<file path="config.mk">
export PLATFORM = asap7
export DESIGN_NAME = imem_boot_loader
export DESIGN_NICKNAME = d
export VERILOG_FILES = /design/src/rtl/imem_boot_loader.sv
export SDC_FILE = /design/constraint.sdc
export NUM_CORES = 1
export LEC_CHECK = 0
export BUFFER_PORTS_ARGS = -buffer_cell BUFx4_ASAP7_75t_R
export CORE_MARGIN = 1.2
export CORE_UTILIZATION = 52
export CORNER = TC
export DETAILED_ROUTE_END_ITERATION = 12
export GPL_TIMING_DRIVEN = 0
export HOLD_SLACK_MARGIN = 5.0
export PLACE_DENSITY = 0.79
export SETUP_SLACK_MARGIN = 30.0
export SYNTH_ARGS = -nofsm -noshare
export SYNTH_HDL_FRONTEND = slang
export SYNTH_SLANG_ARGS = --single-unit
</file>
<file path="constraint.sdc">
# times in ps, capacitances in fF
create_clock -name clk -period 270 [get_ports clk]
set_input_delay 27 -clock clk [delete_from_list [all_inputs] [get_ports clk]]
set_output_delay 27 -clock clk [all_outputs]
set_load 5 [all_outputs]
</file>
<file path="src/rtl/imem_boot_loader.sv">
// rtl/imem_boot_loader.sv - boot-time byte loader for the instruction memory
// Packs a big-endian byte stream into 32-bit words, writes them, then releases the CPU.
module imem_boot_loader #(
  parameter int ADDR_W = 7
) (
  input  logic              clk,
  input  logic              rst_n,
  input  logic              ld_valid,
  input  logic [7:0]        ld_data,
  input  logic              ld_last,
  output logic              ld_ready,
  input  logic              reload,
  input  logic [ADDR_W-1:0] cpu_addr,
  output logic              cpu_stall,
  output logic              mem_we,
  output logic [ADDR_W-1:0] mem_waddr,
  output logic [31:0]       mem_wdata,
  output logic [ADDR_W-1:0] mem_raddr,
  output logic              boot_done,
  output logic [ADDR_W:0]   word_count,
  output logic              err_overflow
);

  typedef enum logic [1:0] {LOAD, WRITE, RUN} state_t;

  localparam logic [ADDR_W:0] FULL = {1'b1, {ADDR_W{1'b0}}};

  state_t      state, state_nx;
  logic [1:0]  bcnt;
  logic [31:0] wbuf, word_nx;
  logic        fin;
  logic        accept, word_end, full;

  assign accept    = ld_valid && (state == LOAD);
  assign word_end  = accept && ((bcnt == 2'd3) || ld_last);
  assign full      = (word_count == FULL);
  assign ld_ready  = rst_n && (state == LOAD);
  assign cpu_stall = !boot_done;
  assign mem_raddr = cpu_addr;

  // Byte 0 lands in the MSB lane; lanes not yet filled stay zero for padding.
  always_comb begin
    word_nx = wbuf;
    case (bcnt)
      2'd0:    word_nx[31:24] = ld_data;
      2'd1:    word_nx[23:16] = ld_data;
      2'd2:    word_nx[15:8]  = ld_data;
      default: word_nx[7:0]   = ld_data;
    endcase
  end

  always_ff @(posedge clk or negedge rst_n) begin
    if (!rst_n) state <= LOAD;
    else        state <= state_nx;
  end

  always_comb begin
    state_nx = state;
    case (state)
      LOAD:    if (word_end) state_nx = WRITE;
      WRITE:   state_nx = fin ? RUN : LOAD;
      RUN:     if (reload) state_nx = LOAD;
      default: state_nx = LOAD;
    endcase
  end

  always_ff @(posedge clk or negedge rst_n) begin
    if (!rst_n) begin
      bcnt         <= 2'd0;
      wbuf         <= 32'd0;
      fin          <= 1'b0;
      mem_we       <= 1'b0;
      mem_waddr    <= '0;
      mem_wdata    <= 32'd0;
      boot_done    <= 1'b0;
      word_count   <= '0;
      err_overflow <= 1'b0;
    end else begin
      mem_we <= 1'b0;
      case (state)
        LOAD: begin
          if (accept) begin
            wbuf <= word_nx;
            bcnt <= bcnt + 2'd1;
            if (word_end) begin
              mem_wdata <= word_nx;
              mem_waddr <= word_count[ADDR_W-1:0];
              mem_we    <= !full;
              fin       <= ld_last;
              if (full) err_overflow <= 1'b1;
            end
          end
        end
        WRITE: begin
          bcnt <= 2'd0;
          wbuf <= 32'd0;
          // Saturates at full depth so an oversize image reports exactly 2^ADDR_W.
          if (!full) word_count <= word_count + (ADDR_W+1)'(1);
          if (fin) begin
            boot_done <= 1'b1;
            fin       <= 1'b0;
          end
        end
        RUN: begin
          if (reload) begin
            word_count   <= '0;
            bcnt         <= 2'd0;
            err_overflow <= 1'b0;
            boot_done    <= 1'b0;
          end
        end
        default: ;
      endcase
    end
  end

endmodule
</file>
=== Word-level counts from Yosys, hierarchy flattened ===
Index checks and enable logic that the tools add are counted.

* Register bits: 87
* Bits of input ports: 20
* Output and inout port bits: 59
* Logic and storage cells: 73

* Add/sub/neg operators: 2
* Eq/ne operators: 12
* Muxes and demuxes: 28
* Reductions and logical operators: 21

{| class="wikitable"
|+ Operators with widths
! cell !! count
|-
| 32-bit one-hot mux with 2 select lines || 1
|-
| 8-bit 2-to-1 mux || 6
|-
| 32-bit 2-to-1 mux || 1
|-
| 8-bit one-hot mux with 2 select lines || 1
|-
| 3-bit AND reduction || 5
|-
| 2-bit != test (second input constant) || 6
|-
| 2-bit one-hot mux with 3 select lines || 2
|-
| 1-bit 2-to-1 mux || 10
|-
| 8-bit by 1-bit adder with 8-bit output (second input constant) || 1
|-
| 8-bit equality test (second input constant) || 1
|-
| 2-bit 2-to-1 mux || 4
|-
| 2-bit equality test (second input constant) || 3
|-
| 1-bit one-hot mux with 2 select lines || 3
|-
| 2-bit nonzero test || 3
|-
| 5-bit AND reduction || 1
|-
| 2-bit by 1-bit equality test with 1-bit output (second input constant) || 2
|-
| 2-bit zero test || 2
|-
| 2-bit AND reduction || 2
|-
| 1-bit logical AND || 3
|-
| 3-bit nonzero test || 1
|-
| 3-bit OR reduction || 1
|-
| 2-bit by 1-bit adder with 2-bit output (second input constant) || 1
|-
| 1-bit zero test || 2
|-
| 1-bit logical OR || 1
|}

=== Longest topological paths before layout ===
Gate-level depths: netlist of the first run.

* Word-level depth: 6
* Depth in mapped cells: 7
* Mapped depth without buffers: 5

=== Worst setup path after synthesis of the first run ===
Ideal clock, no wire load.

* Path kind: register -> register
* From: reg bcnt[0]
* To: reg mem_wdata[14]
* Library setup time: 25.9 ps
* Arrival: 250.9 ps
* Required time: 244.1 ps
* Setup slack: -6.8 ps
* Cell stages (with the launch flop): 8
* Buffers on the path: 2
* Period minus slack after synthesis: 276.8 ps
* Path through: DFFASRHQNx1 > NOR2x2 > OAI21x1 > INVx2 > BUFx3 > BUFx3 > OA211x2 > AOI21x1

* Cells in the longest elaborated chain, start to end: 4
* Elaborated cells between the ends (all ways): 6
* Those cells by class: eq/ne: 2; mux: 1; reduce/logical: 3

{| class="wikitable"
|+ RTL lines
! what !! RTL line !! RTL
|-
| start, declared || 29 || <nowiki>logic [1:0] bcnt;</nowiki>
|-
| start signal, assigned || 84 || <nowiki>bcnt <= bcnt + 2'd1;</nowiki>
|-
| 2-bit equality test || 35 || <nowiki>assign word_end = accept && ((bcnt == 2'd3) || ld_last);</nowiki>
|-
| 1-bit logical OR || 35 ||
|-
| 1-bit logical AND || 35 ||
|-
| 3-bit AND reduction (no line) || -- ||
|-
| end signal, assigned || 86 || <nowiki>mem_wdata <= word_nx;</nowiki>
|-
| end, declared || 17 || <nowiki>output logic [31:0] mem_wdata,</nowiki>
|}

Several ways; a longest one is shown, not always the timed one.
A chain may end at the register's enable or synchronous reset.

=== Worst setup path after layout of the first run ===
* From: reg bcnt[0]
* To: reg mem_wdata[5]

Same word-level chain as after synthesis.

==> impl_results.md, run 1 <==
- Die width: ~13 um
- CTS tree: built
- Layout area overhead: 33.6%
- Max Freq: 3.89 GHz
- P_leak: ~61 nW
- Post-Route WL: ~1400 um
- Pre-CTS WS: -40.2 ps
- Slew Viols, Final: 0
- Crit path kind: flop to flop
- Num Clock Sinks: between 80 and 90
- Vias: around 4,800
- DRC: 0
- CP Launch Point: bcnt[0]$_DFFE_PN0P_
- CP Launch Type: flop
- Die Height: 13.3 um
- Syn Area/Cell: roughly 0.14 um^2
- Port buffer count: slightly above 70
- Total gr overflow: 0
- Hpwl dp: roughly 980 um
- Post-synthesis sequential area ratio: 0.535
- Critical-path maximum fanout: 8
- CP Cell Sequence: NOR2x2 > OAI21x1 > INVx2 > BUFx3 > BUFx6f > OA211x2 > AOI21x1
- Total track usage: 0.0940
- RD Place Congestion: approximately 0.61
- Util after Layout: 0.724
- Avg WL per Cell: between 1.5 and 2 um
- Drt initial violations: ~190
- Worst-Margin Slew: between 150 and 200 ps
- Cells after Synth: 427
- Starting density of the core: 0.542
- Drt pass-1 iters: 4
- I/O pins: just under 80
- Share of layout cells above drive strength 1: 0.369
- Max VDD drop: about 11,000 uV
- Pin count of the biggest net entering global routing: a little under 90
- Final setup viols: 0
- Distinct cell type count of the synthesized netlist: 26
- Die Area: roughly 180 um^2
- Antenna cell count: 0
- Slowest-stage cell, CP: DFFASRHQNx1
- Clock-pin slew on the worst setup and hold paths: ~26 ps
- Vias in the first global route: approximately 4,300
- FF-to-FF Start: bcnt[0]$_DFFE_PN0P_
- Design Power: 0.00201 W
- Number of CTS-inserted buffers: 9
- Slowest stage delay, CP: 81 ps
- Fin. Hold Viols: 0
- Clock Skew: approximately 4.6 ps
- Cell Area, Synth: around 62 um^2
- Unrepaired setup endpoints after global routing: true
- Setup TNS: 0 ps
- Pwr/cell area: 24,300 nW/um^2
- Syn. warnings: 1
- #FFs+latches synth: slightly below 90
- Clock Path Buffers: 2
- Critical Path Sink Type: flop
- Most common cell after layout, fill and taps aside: INVx1
- Tcrit/Tclk final: 0.952
- Worst hold path class: primary input to asynchronous set/reset pin
- Core Area: around 110 um^2
- Vias per cell: approximately 6.7
- Global-route wire length before repair: between 2000 and 2500 um
- Most frequent cells in the layout: INVx1 (94), DFFASRHQNx1 (87), TIEHIx1 (87)
- Worst Slack Setup Final: 12.8 ps
- Final nets: about 650
- WP data required: around 320 ps
- Clock latency on the worst-skew pair: approximately 64 ps
- Worst EP arrival: just over 300 ps
- Status: complete, no violations
- Slew headroom: 0.429
- Routed Antenna Nets: 0
- Min cycle time layout: around 260 ps
- Clock Tree Root: BUFx4
- Max Cap Viol: 0
- # rows: 39
- H-Tree Depth: 3
## logic make-up after synthesis
| family | synth area share |
|---|---|
| compound gates | 0.271 |
| buf+inv | 0.107 |
| flops | 0.535 |
| simple gates | 0.0837 |
| xor+xnor | 0.00260 |
| other cells | 0.000710 |
## Yosys cell counts, drive strengths merged
cell / number / share of area
AND5: 1 / 0.0019
NOR2: 6 / 0.0095
NAND2: 13 / 0.018
AO21: 38 / 0.054
AO32: 32 / 0.061
TIEHI: 1 / 0.00071
AOI21: 32 / 0.061
OA211: 33 / 0.062
AO22: 3 / 0.0064
OR4: 2 / 0.0033
BUF: 31 / 0.037
OAI21: 3 / 0.0057
AND2: 7 / 0.0099
INV: 98 / 0.070
AO221: 1 / 0.0024
OA21: 8 / 0.013
XNOR2: 1 / 0.0026
OR2: 11 / 0.016
DFFASRHQN: 87 / 0.54
OR3: 6 / 0.0085
AND4: 4 / 0.0066
AOI211: 2 / 0.0057
AND3: 7 / 0.0099
## what timing repair did
item / CTS / global route
gates resized for setup: 21 / 23
endpoints found under the hold margin: 35 / 5
hold buffers: 9 / 4
setup endpoints to repair: 82 / 74
setup buffers: 12 / 11
gates cloned: 1 / 2
pin swaps: 9 / 5
## routing by layer
metal	track usage	wire (um)	share of wire
M3	0.195	736	0.52
M5	0.0386	62	0.044
M2	0.203	432	0.31
M7	0	0	0
M4	0.0248	183	0.13
M6	0	0	0
## worst paths after layout
check	to	slack, ps	cells past startpoint
worst min-delay path	word_count[3]$_DFFE_PN0P_	1	2
min in group clk	state[1]$_DFFE_PN0P_	9	4
worst max register to register	mem_wdata[5]$_DFFE_PN0P_	13	7
max in group asynchronous	mem_wdata[14]$_DFFE_PN0P_	176	3
worst min register to register	mem_wdata[22]$_DFFE_PN0P_	57	1
worst max-delay path	mem_wdata[5]$_DFFE_PN0P_	13	7
## critical path, delay by kind of cell (launching register included)
kind / cells / cell delay (ps)
buf+inv: 3 / 57
simple gates: 1 / 22
flops: 1 / 81
compound gates: 3 / 77
## sequential cells by signal (all words and copies together), names as in the netlist
signal / cells
bcnt: 2
err_overflow: 1
fin: 1
mem_wdata: 32
mem_we: 1
wbuf: 32
mem_waddr: 7
boot_done: 1
word_count: 8
state: 2
## metrics by stage
step / hold slack, ps / area [um^2] / instances
after floorplan: 5.84 / 65.6 / 513
after global placement: 57.8 / 75.2 / 662
after detailed placement: 58.1 / 75.2 / 662
after CTS: 5.16 / 79.7 / 700
after global routing: 5.11 / 82.4 / 717
final: 1.13 / 82.4 / 717
## where the power goes
part	total, W	switching [W]	internal (W)
registers	0.000690	0.000112	0.000578
clock network	0.000257	0.000124	0.000133
logic	0.00106	0.000578	0.000481
## final cells by class
| cell class | instances | area [um^2] |
|---|---|---|
| tie cells | 87 | 3.81 |
| flip-flops and latches | 87 | 33.0 |
| well taps | 78 | 2.27 |
| repair buffers | 110 | 11.1 |
| fillers | 561 | 31.4 |
| multi-input cells | 210 | 22.8 |
| inverters | 98 | 4.34 |
| clock buffers | 15 | 1.92 |
| clock inverters | 1 | 0.0729 |
| plain buffers | 31 | 3.03 |
No activity file was read; power rests on OpenSTA's default activity.
==> inputs of run 2 (changes only) <==
ABC_AREA = 1   (was unset)
PLACE_DENSITY = 0.78   (was 0.79)
==> run 2 against run 1 <==
  * Register-to-register slack improved by 15 ps
  * Flip-flop and latch count unchanged
  * Wire length decreased by 5.4%
  * Critical path depth unchanged
  * Count of clock-buffer cells in the layout decreased by 4
  * Global-route usage decreased by 0.36 points
  * Critical endpoint is now mem_wdata[11]$_DFFE_PN0P_
==> impl_results.md, run 2 <==
- Vias per cell: approximately 6.2
- Ranking of synthesized cells by area: DFFASRHQNx1 (50%), AO21x1 (9.2%), NOR2x1 (8.6%)
- Num Clock Sinks: 87
- Total gr overflow: 0
- Layout area overhead: 33.0%
- Worst EP arrival: approximately 290 ps
- Most frequent cells in the layout: DFFASRHQNx1 (87), TIEHIx1 (87), BUFx4 (79)
- Global-route wire length before repair: between 2000 and 2500 um
- Port buffer count: 71
- Final non-filler cell total: approximately 760
- Unrepaired setup endpoints after global routing: true
- Area occupied by multi-input gates: between 20 and 30 um^2
- Number of CTS-inserted buffers: 9
- Clock latency on the worst-skew pair: roughly 65 ps
- Max Freq: just over 4 GHz
- CTS tree: built
- Post-synth top area cell: DFFASRHQNx1
- Post-synthesis sequential area ratio: 0.501
- #FFs+latches synth: 87
- M3 WL: about 680 um
- Share of layout cells above drive strength 1: 0.314
- Fin. Hold Viols: 0
- WL M2: about 470 um
- Min cycle time layout: about 240 ps
- FF-to-FF Start: state[1]$_DFFE_PN0P_
- Slew headroom: 0.369
- Status: complete, no violations
- Critical Path Sink Type: flop
- Clock-pin slew on the worst setup and hold paths: between 20 and 30 ps
- Slowest stage delay, CP: 75 ps
- Pin count of the biggest net entering global routing: 75
- Final nets: between 600 and 700
- CP Cell Sequence: AND3x4 > INVx4 > NOR2x2 > BUFx6f > BUFx12f > NOR2x2 > AO21x1
- Core Area: roughly 120 um^2
- Starting density of the core: 0.532
- RD Place Congestion: roughly 0.56
- Worst-Margin Slew: 202 ps
- Distinct cell type count of the synthesized netlist: 27
- Critical-path maximum fanout: 6
- Clock Path Buffers: 2
- Clock Skew: approximately 4.2 ps
- Syn. warnings: 1
- Post-synthesis adder-cell area fraction: 0
- DRC: 0
- Syn Area/Cell: 0.143 um^2
- Drt initial violations: 116
- H-Tree Depth: 3
- Slew Viols, Final: 0
- Layout fillers: 677
- Die Area: ~190 um^2
- Most frequent cells after synthesis: DFFASRHQNx1 (87), INVx1 (79), AO21x1 (69), NOR2x1 (65), NAND2x1 (28)
- Post-synthesis compound-gate area fraction: 0.217
- Drt pass-1 iters: 4
- Max VDD drop: between 10,000 and 15,000 uV
- Most common cell on crit path: NOR2x2
- Cells after Synth: between 400 and 500
- Crit path kind: flop to flop
- WP data required: between 300 and 400 ps
- Synth async-reset ratio: 1.00
- Total track usage: 0.0904
- Count leader, synth: DFFASRHQNx1
- Ys flop type: DFFASRHQNx1
- Pwr/cell area: around 25,000 nW/um^2
- Vias: approximately 4,700
- Hpwl dp: 942 um
- Util after Layout: 0.708
- Tcrit/Tclk final: 0.897
- Worst hold path class: primary input to asynchronous set/reset pin
- Vias in the first global route: ~4,400
- Simple-gate share of the synthesized area: 0.182
- Reg2reg setup slack: around 28 ps
- Worst Reg-to-Reg Cells: 7
- M4 WL: between 100 and 150 um
- Max Cap Viol: 0
- Die width: approximately 14 um
- Post-Route WL: ~1300 um
- # rows: 41
- Die Height: between 10 and 15 um
- CP Launch Type: flop
- Largest family of logic cells by synthesized area: compound AO/OA/AOI/OAI gates
- Routed Antenna Nets: 0
- I/O pins: 79
- XOR/XNOR Fraction of Synth Area: 0
- Cell Area, Synth: approximately 66 um^2
- R2r endpoint: mem_wdata[11]$_DFFE_PN0P_
- Avg WL per Cell: between 1.5 and 2 um
- Antenna cell count: 0
- Final setup viols: 0
- DP Cell Count: around 700
- P_leak: around 65 nW
- Top Registers: mem_wdata x32, wbuf x32, word_count x8
- Top cell type's share of synthesized area: 0.501
- Register area: roughly 33 um^2
- Slowest-stage cell, CP: DFFASRHQNx1
- Clock Tree Root: BUFx4
-- run 2: cell count changes after synthesis, moves of 22 or more --
| cell | previous run | this run |
|---|---|---|
| NOR2x1 | 5 | 65 |
| OAI21x1 | 3 | 25 |
| OA211x2 | 33 | 0 |
| AO21x1 | 38 | 69 |
| AO32x1 | 32 | 1 |
| AOI21x1 | 32 | 8 |
-- run 2: what timing repair did --
item	CTS	global route
gates resized for setup	21	17
setup buffers	21	8
endpoints found under the setup margin	81	64
pin swaps	9	2
gates cloned	1	0
hold buffers	16	1
endpoints found under the hold margin	16	5
-- run 2: worst max-delay path by stage --
stage                         startpoint                        end  slack (ps)  depth (start not counted)
3_5_place_dp         bcnt[0]$_DFFE_PN0P_  mem_wdata[11]$_DFFE_PN0P_         -14                          7
3_3_place_gp         bcnt[0]$_DFFE_PN0P_   mem_wdata[9]$_DFFE_PN0P_         -10                          7
6_report            state[1]$_DFFE_PN0P_  mem_wdata[11]$_DFFE_PN0P_          28                          7
5_1_grt             state[1]$_DFFE_PN0P_                   ld_ready          21                          3
2_1_floorplan  word_count[6]$_DFFE_PN0P_  word_count[3]$_DFFE_PN0P_          11                          7
4_1_cts        word_count[0]$_DFFE_PN0P_              word_count[0]          25                          2
-- run 2: per-layer routing --
| layer | track usage | vias to the layer above | share of wire |
|---|---|---|---|
| M1 | - | 1806 | - |
| M2 | 0.203 | 2584 | 0.35 |
| M3 | 0.183 | 291 | 0.51 |
| M4 | 0.0235 | 65 | 0.098 |
| M5 | 0.0347 | 0 | 0.042 |
| M6 | 0 | 0 | 0 |
| M7 | 0 | - | 0 |
-- run 2: kinds of logic after synthesis --
logic type / count (synthesis)
compound gates: 136
buf+inv: 113
flops: 87
other cells: 1
simple gates: 125
-- run 2: critical path: cells and delay by family (launching register included) --
| family | cells | cell delay, ps |
|---|---|---|
| compound gates | 1 | 16 |
| buf+inv | 3 | 61 |
| flops | 1 | 75 |
| simple gates | 3 | 66 |
-- run 2: per-stage QoR --
stage / power, W / setup TNS (ps) / instance area [um^2] / hold WS (ps) / worst slack, ps
finish: 0.00219 / 0 / 87.6 / 0.816 / 27.7
global route: 0.00227 / 0 / 87.6 / 4.65 / 20.9
CTS: 0.00216 / 0 / 86.2 / 6.81 / 25.2
detailed placement: 0.00185 / -157 / 80.5 / 58.4 / -13.7
global placement: 0.00183 / -96.5 / 80.5 / 57.9 / -9.88
floorplan: 0.00158 / 0 / 70.8 / 5.84 / 11.0
-- run 2: layout make-up --
type / instances / share of cell area
multi-input combinational: 261 / 0.315
tie: 87 / 0.0434
sequential: 87 / 0.376
buffer: 29 / 0.0399
inverter: 84 / 0.0458
tap: 82 / 0.0273
timing repair buffer: 118 / 0.134
clock inverter: 4 / 0.00383
clock buffer: 11 / 0.0151
-- run 2: power by group --
part | leakage (nW) | switching [W] | internal [W]
logic | 49.7 | 0.000711 | 0.000575
registers | 13.7 | 0.000121 | 0.000556
clock network | 2.07 | 0.000130 | 0.0000981
